<file path="src/rtl/traffic_pkg.sv">
// Shared phase encoding and lamp decode for the intersection controller.
package traffic_pkg;

    localparam int PHASE_W = 3;

    typedef enum logic [PHASE_W-1:0] {
        MAIN_G = 3'd0,
        MAIN_Y = 3'd1,
        WALK_A = 3'd2,
        SIDE_G = 3'd3,
        SIDE_Y = 3'd4,
        WALK_B = 3'd5
    } phase_t;

    typedef struct packed {
        logic main_g;
        logic main_y;
        logic main_r;
        logic side_g;
        logic side_y;
        logic side_r;
        logic walk;
    } lamps_t;

    function automatic lamps_t lamp_decode(input phase_t p);
        lamps_t l;
        l = '0;
        case (p)
            MAIN_G: begin l.main_g = 1'b1; l.side_r = 1'b1; end
            MAIN_Y: begin l.main_y = 1'b1; l.side_r = 1'b1; end
            SIDE_G: begin l.main_r = 1'b1; l.side_g = 1'b1; end
            SIDE_Y: begin l.main_r = 1'b1; l.side_y = 1'b1; end
            WALK_A, WALK_B: begin l.main_r = 1'b1; l.side_r = 1'b1; l.walk = 1'b1; end
            // Unused codes show all-red for the single clk before recovery.
            default: begin l.main_r = 1'b1; l.side_r = 1'b1; end
        endcase
        return l;
    endfunction

endpackage

</file>
<file path="src/rtl/traffic_phase_ctrl_walk_debounce.sv">
// One pedestrian button debouncer: output high after DEB_LEN consecutive high samples.
module walk_debounce #(
    parameter int DEB_LEN = 3
) (
    input  logic clk,
    input  logic rst,
    input  logic raw,
    output logic deb
);

    logic [DEB_LEN-1:0] sr;

    always_ff @(posedge clk or posedge rst) begin
        if (rst) begin
            sr <= '0;
        end else begin
            sr <= {sr[DEB_LEN-2:0], raw};
        end
    end

    assign deb = &sr;

endmodule

</file>
<file path="src/rtl/traffic_phase_ctrl.sv">
// Two-road intersection sequencer with on-demand all-red walk phases and jam-extended greens.
// Lamps change 1 clk after the tick that ends a phase; no backpressure, outputs are plain levels.
module traffic_phase_ctrl
    import traffic_pkg::*;
#(
    parameter int TICK_DIV   = 50_000_000,
    parameter int NUM_WALK   = 4,
    parameter int DEB_LEN    = 3,
    parameter int CNT_W      = 8,
    parameter int T_MAIN_G   = 12,
    parameter int T_SIDE_G   = 6,
    parameter int T_YEL      = 2,
    parameter int T_WALK     = 3,
    parameter int T_JAM_G    = 9,
    parameter int JAM_SAMPLE = 6
) (
    input  logic                clk,
    input  logic                rst,
    input  logic                sensor,
    input  logic [NUM_WALK-1:0] walk_req,
    output logic                main_g,
    output logic                main_y,
    output logic                main_r,
    output logic                side_g,
    output logic                side_y,
    output logic                side_r,
    output logic                walk_signal,
    output logic                walk_pending,
    output logic                jam_exists,
    output logic [PHASE_W-1:0]  phase
);

    localparam int DIV_W = (TICK_DIV > 2) ? $clog2(TICK_DIV) : 1;

    logic [DIV_W-1:0]    div_cnt;
    logic                tick;
    logic [NUM_WALK-1:0] walk_deb;
    logic                walk_set;
    phase_t              state;
    phase_t              next_state;
    lamps_t              lamps;
    logic [CNT_W-1:0]    dwell;
    logic [CNT_W-1:0]    dur;
    logic                leave;
    logic                bad_code;
    logic                jam_tick;
    logic                enter_walk;

    assign tick = (div_cnt == DIV_W'(TICK_DIV - 1));

    always_ff @(posedge clk or posedge rst) begin
        if (rst) begin
            div_cnt <= '0;
        end else begin
            div_cnt <= tick ? '0 : div_cnt + 1'b1;
        end
    end

    for (genvar i = 0; i < NUM_WALK; i++) begin : g_deb
        walk_debounce #(.DEB_LEN(DEB_LEN)) u_deb (
            .clk (clk),
            .rst (rst),
            .raw (walk_req[i]),
            .deb (walk_deb[i])
        );
    end

    assign walk_set = |walk_deb;

    always_comb begin
        dur = CNT_W'(T_WALK);
        case (state)
            MAIN_G:         dur = jam_exists ? CNT_W'(T_JAM_G) : CNT_W'(T_MAIN_G);
            SIDE_G:         dur = jam_exists ? CNT_W'(T_JAM_G) : CNT_W'(T_SIDE_G);
            MAIN_Y, SIDE_Y: dur = CNT_W'(T_YEL);
            default:        dur = CNT_W'(T_WALK);
        endcase
    end

    // ">=" rather than "==" so a jam found after the extended length already passed exits on the next tick.
    assign leave      = tick && (dwell >= dur - 1'b1);
    assign bad_code   = (state > WALK_B);
    assign jam_tick   = tick && ((state == MAIN_G) || (state == SIDE_G))
                        && (dwell == CNT_W'(JAM_SAMPLE - 1));
    assign enter_walk = leave && walk_pending && ((state == MAIN_Y) || (state == SIDE_Y));

    always_comb begin
        next_state = state;
        if (bad_code) begin
            next_state = MAIN_G;
        end else if (leave) begin
            case (state)
                MAIN_G:  next_state = MAIN_Y;
                MAIN_Y:  next_state = walk_pending ? WALK_A : SIDE_G;
                WALK_A:  next_state = SIDE_G;
                SIDE_G:  next_state = SIDE_Y;
                SIDE_Y:  next_state = walk_pending ? WALK_B : MAIN_G;
                default: next_state = MAIN_G;
            endcase
        end
    end

    always_ff @(posedge clk or posedge rst) begin
        if (rst) begin
            state <= MAIN_G;
            lamps <= lamp_decode(MAIN_G);
            dwell <= '0;
        end else begin
            state <= next_state;
            lamps <= lamp_decode(next_state);
            if (leave || bad_code) begin
                dwell <= '0;
            end else if (tick) begin
                dwell <= dwell + 1'b1;
            end
        end
    end

    always_ff @(posedge clk or posedge rst) begin
        if (rst) begin
            jam_exists   <= 1'b0;
            walk_pending <= 1'b0;
        end else begin
            if (leave || bad_code) begin
                jam_exists <= 1'b0;
            end else if (jam_tick) begin
                jam_exists <= sensor;
            end
            walk_pending <= walk_set | (walk_pending & ~enter_walk);
        end
    end

    assign main_g      = lamps.main_g;
    assign main_y      = lamps.main_y;
    assign main_r      = lamps.main_r;
    assign side_g      = lamps.side_g;
    assign side_y      = lamps.side_y;
    assign side_r      = lamps.side_r;
    assign walk_signal = lamps.walk;
    assign phase       = state;

endmodule

</file>
<file path="config.mk">
export PLATFORM = ihp-sg13g2
export DESIGN_NAME = traffic_phase_ctrl
export DESIGN_NICKNAME = d
export VERILOG_FILES = /design/src/rtl/traffic_pkg.sv /design/src/rtl/traffic_phase_ctrl_walk_debounce.sv /design/src/rtl/traffic_phase_ctrl.sv
export SDC_FILE = /design/constraint.sdc
export NUM_CORES = 1
export LEC_CHECK = 0
export ABC_AREA = 1
export BUFFER_PORTS_ARGS = -buffer_cell sg13g2_buf_2
export CAP_MARGIN = 20
export CORE_MARGIN = 24
export CORE_UTILIZATION = 38
export CTS_CLUSTER_SIZE = 7
export DETAILED_ROUTE_END_ITERATION = 8
export PLACE_DENSITY = 0.67
export SYNTH_ARGS = -nofsm -noshare
export SYNTH_HDL_FRONTEND = slang
export SYNTH_HIERARCHICAL = 1
export SYNTH_SLANG_ARGS = --single-unit
</file>
<file path="constraint.sdc">
create_clock -name clk -period 2.3 [get_ports clk]
set_input_delay 0.23 -clock clk [delete_from_list [all_inputs] [get_ports clk]]
set_output_delay 0.23 -clock clk [all_outputs]
set_load 0.02 [all_outputs]
</file>
==> results.sh, run 1 <==
export IMPL_status="complete, but fails checks"
export IMPL_violations="fanout limit"
export IMPL_crit_family="simple AND/OR/NAND/NOR gates"
export IMPL_area_sequential_mm2=0.00284
export IMPL_drv_slew=0
export IMPL_die_area_mm2=0.0253
export IMPL_syn_area_mm2=0.00468
export IMPL_htreeDepth=4
export IMPL_synth_top_area_cell="dfrbpq_1"
export IMPL_finalSetupViolations=0
export IMPL_synth_area_leaders="dfrbpq_1 (61%), nand2_1 (6.2%), inv_1 (5.6%)"
export IMPL_setup_ws_ns=0.303
export IMPL_wl_metal2_mm=3.50
export IMPL_chipWidth_um=159
export IMPL_ant_nets=0
export IMPL_row_count=28
export IMPL_area_delta_synth_final_pct=15.2
export IMPL_wl_metal4_um=175
export IMPL_synthesis_nets=283
export IMPL_path_clk_slew_ns=0.03
export IMPL_postSynthAreaPerCell_um2=17.0
export IMPL_ioPinCount=19
export IMPL_cp_slowest_stage_delay_ns=0.32
export IMPL_dr_total_vias=1919
export IMPL_antenna_cells=0
export IMPL_drc=0
export IMPL_leakage_nw=424
export IMPL_final_fill_count=700
export IMPL_first_pass_iters=4
export IMPL_post_drt_wl_per_cell_um=20.2
export IMPL_gp_congestion=0.472
export IMPL_antenna_found_initial=0
export IMPL_core_area_mm2=0.0117
export IMPL_max_slew_worst_pin_slew_ns=0.410
export IMPL_drive_gt1_frac=0.149
export IMPL_relSlewSlack=0.836
export IMPL_peakVddDrop_mv=4.73
export IMPL_cts_sinks=58
export IMPL_cts_tree="built"
export IMPL_grt_pass1_wl_mm=11.1
export IMPL_cts_made_buffers=17
export IMPL_critPathSlowestCell="nand4_1"
export IMPL_fmax_mhz=501
export IMPL_grt_max_degree=17
export IMPL_worstSetupEndpointType="flip-flop"
export IMPL_port_buffers=18
export IMPL_wirelength_mm=6.66
export IMPL_final_util=0.459
export IMPL_worst_setup_path_type="flip-flop to flip-flop"
export IMPL_hold_violations=0
export IMPL_drv_fanout=1
export IMPL_netlist_area_leader_share=0.607
export IMPL_die_h_um=159
export IMPL_track_usage=0.0386
export IMPL_tns_ns=0
export IMPL_cts_root_buf="buf_4"
export IMPL_critPathLaunchType="flip-flop"
export IMPL_metal3_length_mm=2.99
export IMPL_clockBufferDepth=2
export IMPL_pre_cts_slack_ns=0.298
export IMPL_path_cells="nand3_1 > nor3_2 > nand4_1 > nor3_2 > nand4_1 > nor3_2 > nand4_1 > nand2_1 > nor2_1"
export IMPL_grt_pass1_vias=1922
export IMPL_n_tap_cell=0
export IMPL_critPathRequiredTime_ns=2.51
export IMPL_ys_warn_count=7
export IMPL_netlist_instances=276
export IMPL_grt_setup_unrepaired="false"
export IMPL_crit_buf_inv=0
export IMPL_viasPerCell=5.83
export IMPL_synth_distinct_cells=20
export IMPL_finalClockSkew_ns=0.00451
export IMPL_min_period_ns=2.00
export IMPL_drt_iter0_drc=113
export IMPL_power_density_mw_per_mm2=408
export IMPL_grt_ovfl_total=0
export IMPL_min_path_type="input pin to flip-flop"
export IMPL_multiInputGateArea_mm2=0.00158
export IMPL_period_share=0.868
export IMPL_synth_ff_latch_count=58
export IMPL_crit_fanout=5
export IMPL_cp_arrival_ns=2.20
export IMPL_hpwlAfterDp_mm=5.05
export IMPL_cap_violations=0
export IMPL_start_util=0.399
export IMPL_worstSkewPairLatency_ns=0.33
export IMPL_nNetsFinal=332
export IMPL_synth_seq_area_share=0.607
through the flow:
step | power (mW) | hold WS [ns] | instances | area, µm²
after floorplan | 1.39 | 0.202 | 276 | 4680
after global placement | 1.39 | 0.205 | 302 | 4900
after detailed placement | 1.39 | 0.205 | 302 | 4900
after CTS | 2.21 | 0.0737 | 329 | 5390
after global routing | 2.26 | 0.0760 | 329 | 5390
final | 2.20 | 0.0828 | 329 | 5390
registers in the layout, summed over array words and instances, names as in the netlist:
| register | cells |
|---|---|
| main_y | 1 |
| walk_signal | 1 |
| main_g | 1 |
| div_cnt | 26 |
| main_r | 1 |
| side_y | 1 |
| side_r | 1 |
| walk_pending | 1 |
| dwell | 8 |
| phase | 3 |
| side_g | 1 |
| jam_exists | 1 |
| g_deb.u_deb/sr | 12 |
Yosys cell counts:
cell / instances
a21oi_1: 10
nand2b_1: 3
nor4_1: 6
nor2b_2: 5
and3_1: 1
dfrbpq_1: 58
o21ai_1: 13
nor2_1: 21
nand3_1: 9
inv_1: 48
xnor2_1: 6
nor3_2: 4
nor3_1: 15
nor2b_1: 13
a22oi_1: 3
nand2_1: 40
nand4_1: 12
and2_1: 1
nand2_2: 5
xor2_1: 3
tightest hold or removal path: stages:
cell	delay, ns
buf_2	0.06
nand2b_1	0.03
a21oi_1	0.05
kinds of logic (layout without fill, tap and decap cells):
| kind of cell | after synthesis | after routing | share of synthesized area |
|---|---|---|---|
| flip-flops | 58 | 58 | 0.607 |
| XOR/XNOR | 9 | 9 | 0.0279 |
| AO/OA/AOI/OAI | 26 | 26 | 0.0515 |
| AND/OR/NAND/NOR | 135 | 135 | 0.258 |
| buffers and inverters | 48 | 101 | 0.0558 |
layout make-up:
cell class                      instances  area share
Timing Repair Buffer                   30      0.0532
Multi-Input combinational cell        170       0.293
Clock buffer                           17      0.0727
Sequential cell                        58       0.527
Inverter                               48      0.0485
Clock inverter                          6     0.00606
path summary, 6_finish.rpt:
path / start / endpoint / slack, ns / depth (start not counted)
min reg2reg: g_deb[0].u_deb/sr[0]$_DFF_PP0_ / g_deb[0].u_deb/sr[1]$_DFF_PP0_ / 0.22 / 0
min in group asynchronous: rst / g_deb[3].u_deb/sr[1]$_DFF_PP0_ / 0.18 / 2
max in group asynchronous: rst / main_g$_DFF_PP1_ / 1.52 / 4
max reg2reg: div_cnt[0]$_DFF_PP0_ / div_cnt[22]$_DFF_PP0_ / 0.30 / 9
max: div_cnt[0]$_DFF_PP0_ / div_cnt[22]$_DFF_PP0_ / 0.30 / 9
min: sensor / jam_exists$_DFFE_PP0P_ / 0.08 / 3
timing repair:
action,4_1_cts,5_1_grt
setup buffers,0,0
endpoints found under the hold margin,4,0
gates resized for setup,0,0
hold buffers,4,0
setup endpoints to repair,0,0
metal layers:
metal	part of all wire	vias to the layer above	GRT usage
Metal4	0.026	0	0
Metal1	-	1046	-
Metal5	0	-	0
Metal2	0.53	837	0.0952
Metal3	0.45	36	0.0627
layout by cell type, fill, tap and decap left out:
| cell | count |
|---|---|
| dfrbpq_1 | 58 |
| inv_1 | 54 |
| nand2_1 | 40 |
| nor2_1 | 21 |
| buf_2 | 18 |
| buf_8 | 16 |
| nor3_1 | 15 |
| nor2b_1 | 13 |
| o21ai_1 | 13 |
| nand4_1 | 12 |
| a21oi_1 | 10 |
| nand3_1 | 9 |
| buf_1 | 8 |
| nor4_1 | 6 |
| xnor2_1 | 6 |
| nand2_2 | 5 |
| nor2b_2 | 5 |
| nor3_2 | 4 |
| dlygate4sd3_1 | 4 |
| nand2b_1 | 3 |
| a22oi_1 | 3 |
| xor2_1 | 3 |
| and2_1 | 1 |
| and3_1 | 1 |
| buf_4 | 1 |
report_power, final:
group          total, mW  internal (mW)  switching [mW]
Clock              0.813          0.530           0.283
Combinational     0.0279         0.0120          0.0159
Sequential          1.36           1.36         0.00305
Total               2.20           1.90           0.301
Power figures use the tool's default switching activity.
==> run 2: changes to the inputs <==
CTS_BUF_LIST = sg13g2_buf_4 sg13g2_buf_8 sg13g2_buf_16   (was unset)
==> run 2 against run 1 <==
Compared with the run above: the run still ends with fanout limit unresolved; combinational power rose by 4%; power rose by 28%; critical path depth fell by 1; die area did not move; routed wire length rose by 0.84%; sequential power barely moved; critical path type unchanged; critical endpoint is now div_cnt[24]$_DFF_PP0_; largest cell class unchanged; highest routed layer unchanged.
==> results.sh, run 2 (synthesis gave the netlist of run 1 again) <==
export IMPL_path_cells="nand3_1 > nor3_2 > nand4_1 > nor3_2 > nand4_1 > nor3_2 > nand3_1 > xnor2_1"
export IMPL_crit_buf_inv=0
export IMPL_r2r_slack_ns=0.30
export IMPL_core_area_mm2=0.0117
export IMPL_row_count=28
export IMPL_status="complete, but fails checks"
export IMPL_worstReg2RegEnd="div_cnt[24]$_DFF_PP0_"
export IMPL_cts_root_buf="buf_4"
export IMPL_drc=0
export IMPL_grt_pass1_wl_mm=11.1
export IMPL_min_path_type="input pin to async pin"
export IMPL_grt_setup_unrepaired="false"
export IMPL_gp_congestion=0.472
export IMPL_wirelength_mm=6.72
export IMPL_critPathRequiredTime_ns=2.63
export IMPL_drt_iter0_drc=111
export IMPL_worstSetupEndpointType="flip-flop"
export IMPL_crit_fanout=5
export IMPL_peakVddDrop_mv=4.74
export IMPL_finalClockSkew_ns=0.00389
export IMPL_worst_setup_path_type="flip-flop to flip-flop"
export IMPL_worstSkewPairLatency_ns=0.45
export IMPL_max_slew_worst_pin_slew_ns=0.426
export IMPL_period_share=0.871
export IMPL_r2r_cells=8
export IMPL_dr_total_vias=1912
export IMPL_regMostFlops="div_cnt"
export IMPL_grt_ovfl_total=0
export IMPL_grt_max_degree=17
export IMPL_crit_family="simple AND/OR/NAND/NOR gates"
export IMPL_area_delta_synth_final_pct=23.0
export IMPL_power_density_mw_per_mm2=490
export IMPL_fmax_mhz=499
export IMPL_cts_made_buffers=17
export IMPL_finalSetupViolations=0
export IMPL_clockBufferDepth=2
export IMPL_chipWidth_um=159
export IMPL_antenna_cells=0
export IMPL_port_buffers=18
export IMPL_cts_resized=0
export IMPL_cp_slowest_stage_delay_ns=0.33
export IMPL_hpwlAfterDp_mm=5.05
export IMPL_ioPinCount=19
export IMPL_first_pass_iters=4
export IMPL_cts_tree="built"
export IMPL_start_util=0.399
export IMPL_drv_slew=0
export IMPL_relSlewSlack=0.830
export IMPL_path_clk_slew_ns=0.03
export IMPL_rr_startpoint="div_cnt[0]$_DFF_PP0_"
export IMPL_drv_fanout=1
export IMPL_tns_ns=0
export IMPL_track_usage=0.0388
export IMPL_final_fill_count=662
export IMPL_largest_reg_flops=26
export IMPL_final_common_cell="dfrbpq_1"
export IMPL_antenna_found_initial=0
export IMPL_top_regs="div_cnt (26), g_deb.u_deb/sr (12), dwell (8)"
export IMPL_n_tap_cell=0
export IMPL_cts_sinks=58
export IMPL_htreeDepth=4
export IMPL_final_cell_mix="dfrbpq_1 (58), inv_1 (54), nand2_1 (40)"
export IMPL_cts_setup_buffers=0
export IMPL_grt_pass1_vias=1934
export IMPL_die_area_mm2=0.0253
export IMPL_critical_path_depth=8
export IMPL_drive_gt1_frac=0.148
export IMPL_die_h_um=159
export IMPL_viasPerCell=5.79
export IMPL_hold_violations=0
export IMPL_critPathLaunchType="flip-flop"
export IMPL_violations="fanout limit"
export IMPL_nNetsFinal=333
export IMPL_leakage_nw=415
export IMPL_cp_arrival_ns=2.34
export IMPL_cap_violations=0
export IMPL_crit_top_cell="nor3_2"
export IMPL_multiInputGateArea_mm2=0.00158
export IMPL_area_sequential_mm2=0.00284
export IMPL_ant_nets=0
export IMPL_critPathSlowestCell="nand4_1"
export IMPL_crit_path_start="div_cnt[0]$_DFF_PP0_"
export IMPL_min_period_ns=2.00
export IMPL_post_drt_wl_per_cell_um=20.4
export IMPL_report_power_total_mw=2.82
## run 2: cell types whose count changed in the layout (fill, tap and decap cells not counted), sizes merged
cell / previous run / this run
dlygate4sd3: 4 / 5
## run 2: per-stage QoR
step	worst slack [ns]	util	hold WS (ns)	instances	instance area, µm²
6_report	0.297	0.491	0.0617	330	5760
5_1_grt	0.0253	0.491	0.0559	330	5760
4_1_cts	0.287	0.491	0.0509	330	5760
3_5_place_dp	0.298	0.418	0.205	302	4900
3_3_place_gp	0.499	0.418	0.205	302	4900
2_1_floorplan	0.631	-	0.202	276	4680
## run 2: layer usage
layer | global-route usage | vias up | share of wire | wire, µm
Metal1 | - | 1054 | - | -
Metal2 | 0.0943 | 822 | 0.54 | 3610
Metal3 | 0.0643 | 36 | 0.44 | 2990
Metal4 | 0 | 0 | 0.018 | 123
Metal5 | 0 | - | 0 | 0
## run 2: layout make-up
| class | instances | area share |
|---|---|---|
| multi-input cells | 170 | 0.274 |
| clock inverters | 6 | 0.00567 |
| clock buffers | 17 | 0.129 |
| flip-flops and latches | 58 | 0.494 |
| repair buffers | 31 | 0.0526 |
| inverters | 48 | 0.0454 |
## run 2: power breakdown
group / internal (mW) / total [mW] / switching [mW]
sequential: 1.35 / 1.36 / 0.00304
combinational: 0.0129 / 0.0290 / 0.0160
clock: 1.07 / 1.44 / 0.367
## run 2: worst max-delay path by stage
| stage | to |
|---|---|
| 6_report | div_cnt[24]$_DFF_PP0_ |
| 5_1_grt | div_cnt[21]$_DFF_PP0_ |
| 4_1_cts | div_cnt[24]$_DFF_PP0_ |
| 3_5_place_dp | div_cnt[24]$_DFF_PP0_ |
| 3_3_place_gp | div_cnt[24]$_DFF_PP0_ |
| 2_1_floorplan | div_cnt[24]$_DFF_PP0_ |
## run 2: timing repair
action / 4_1_cts / 5_1_grt
hold buffers: 5 / 0
endpoints found under the setup margin: 0 / 0
hold endpoints to repair: 5 / 0
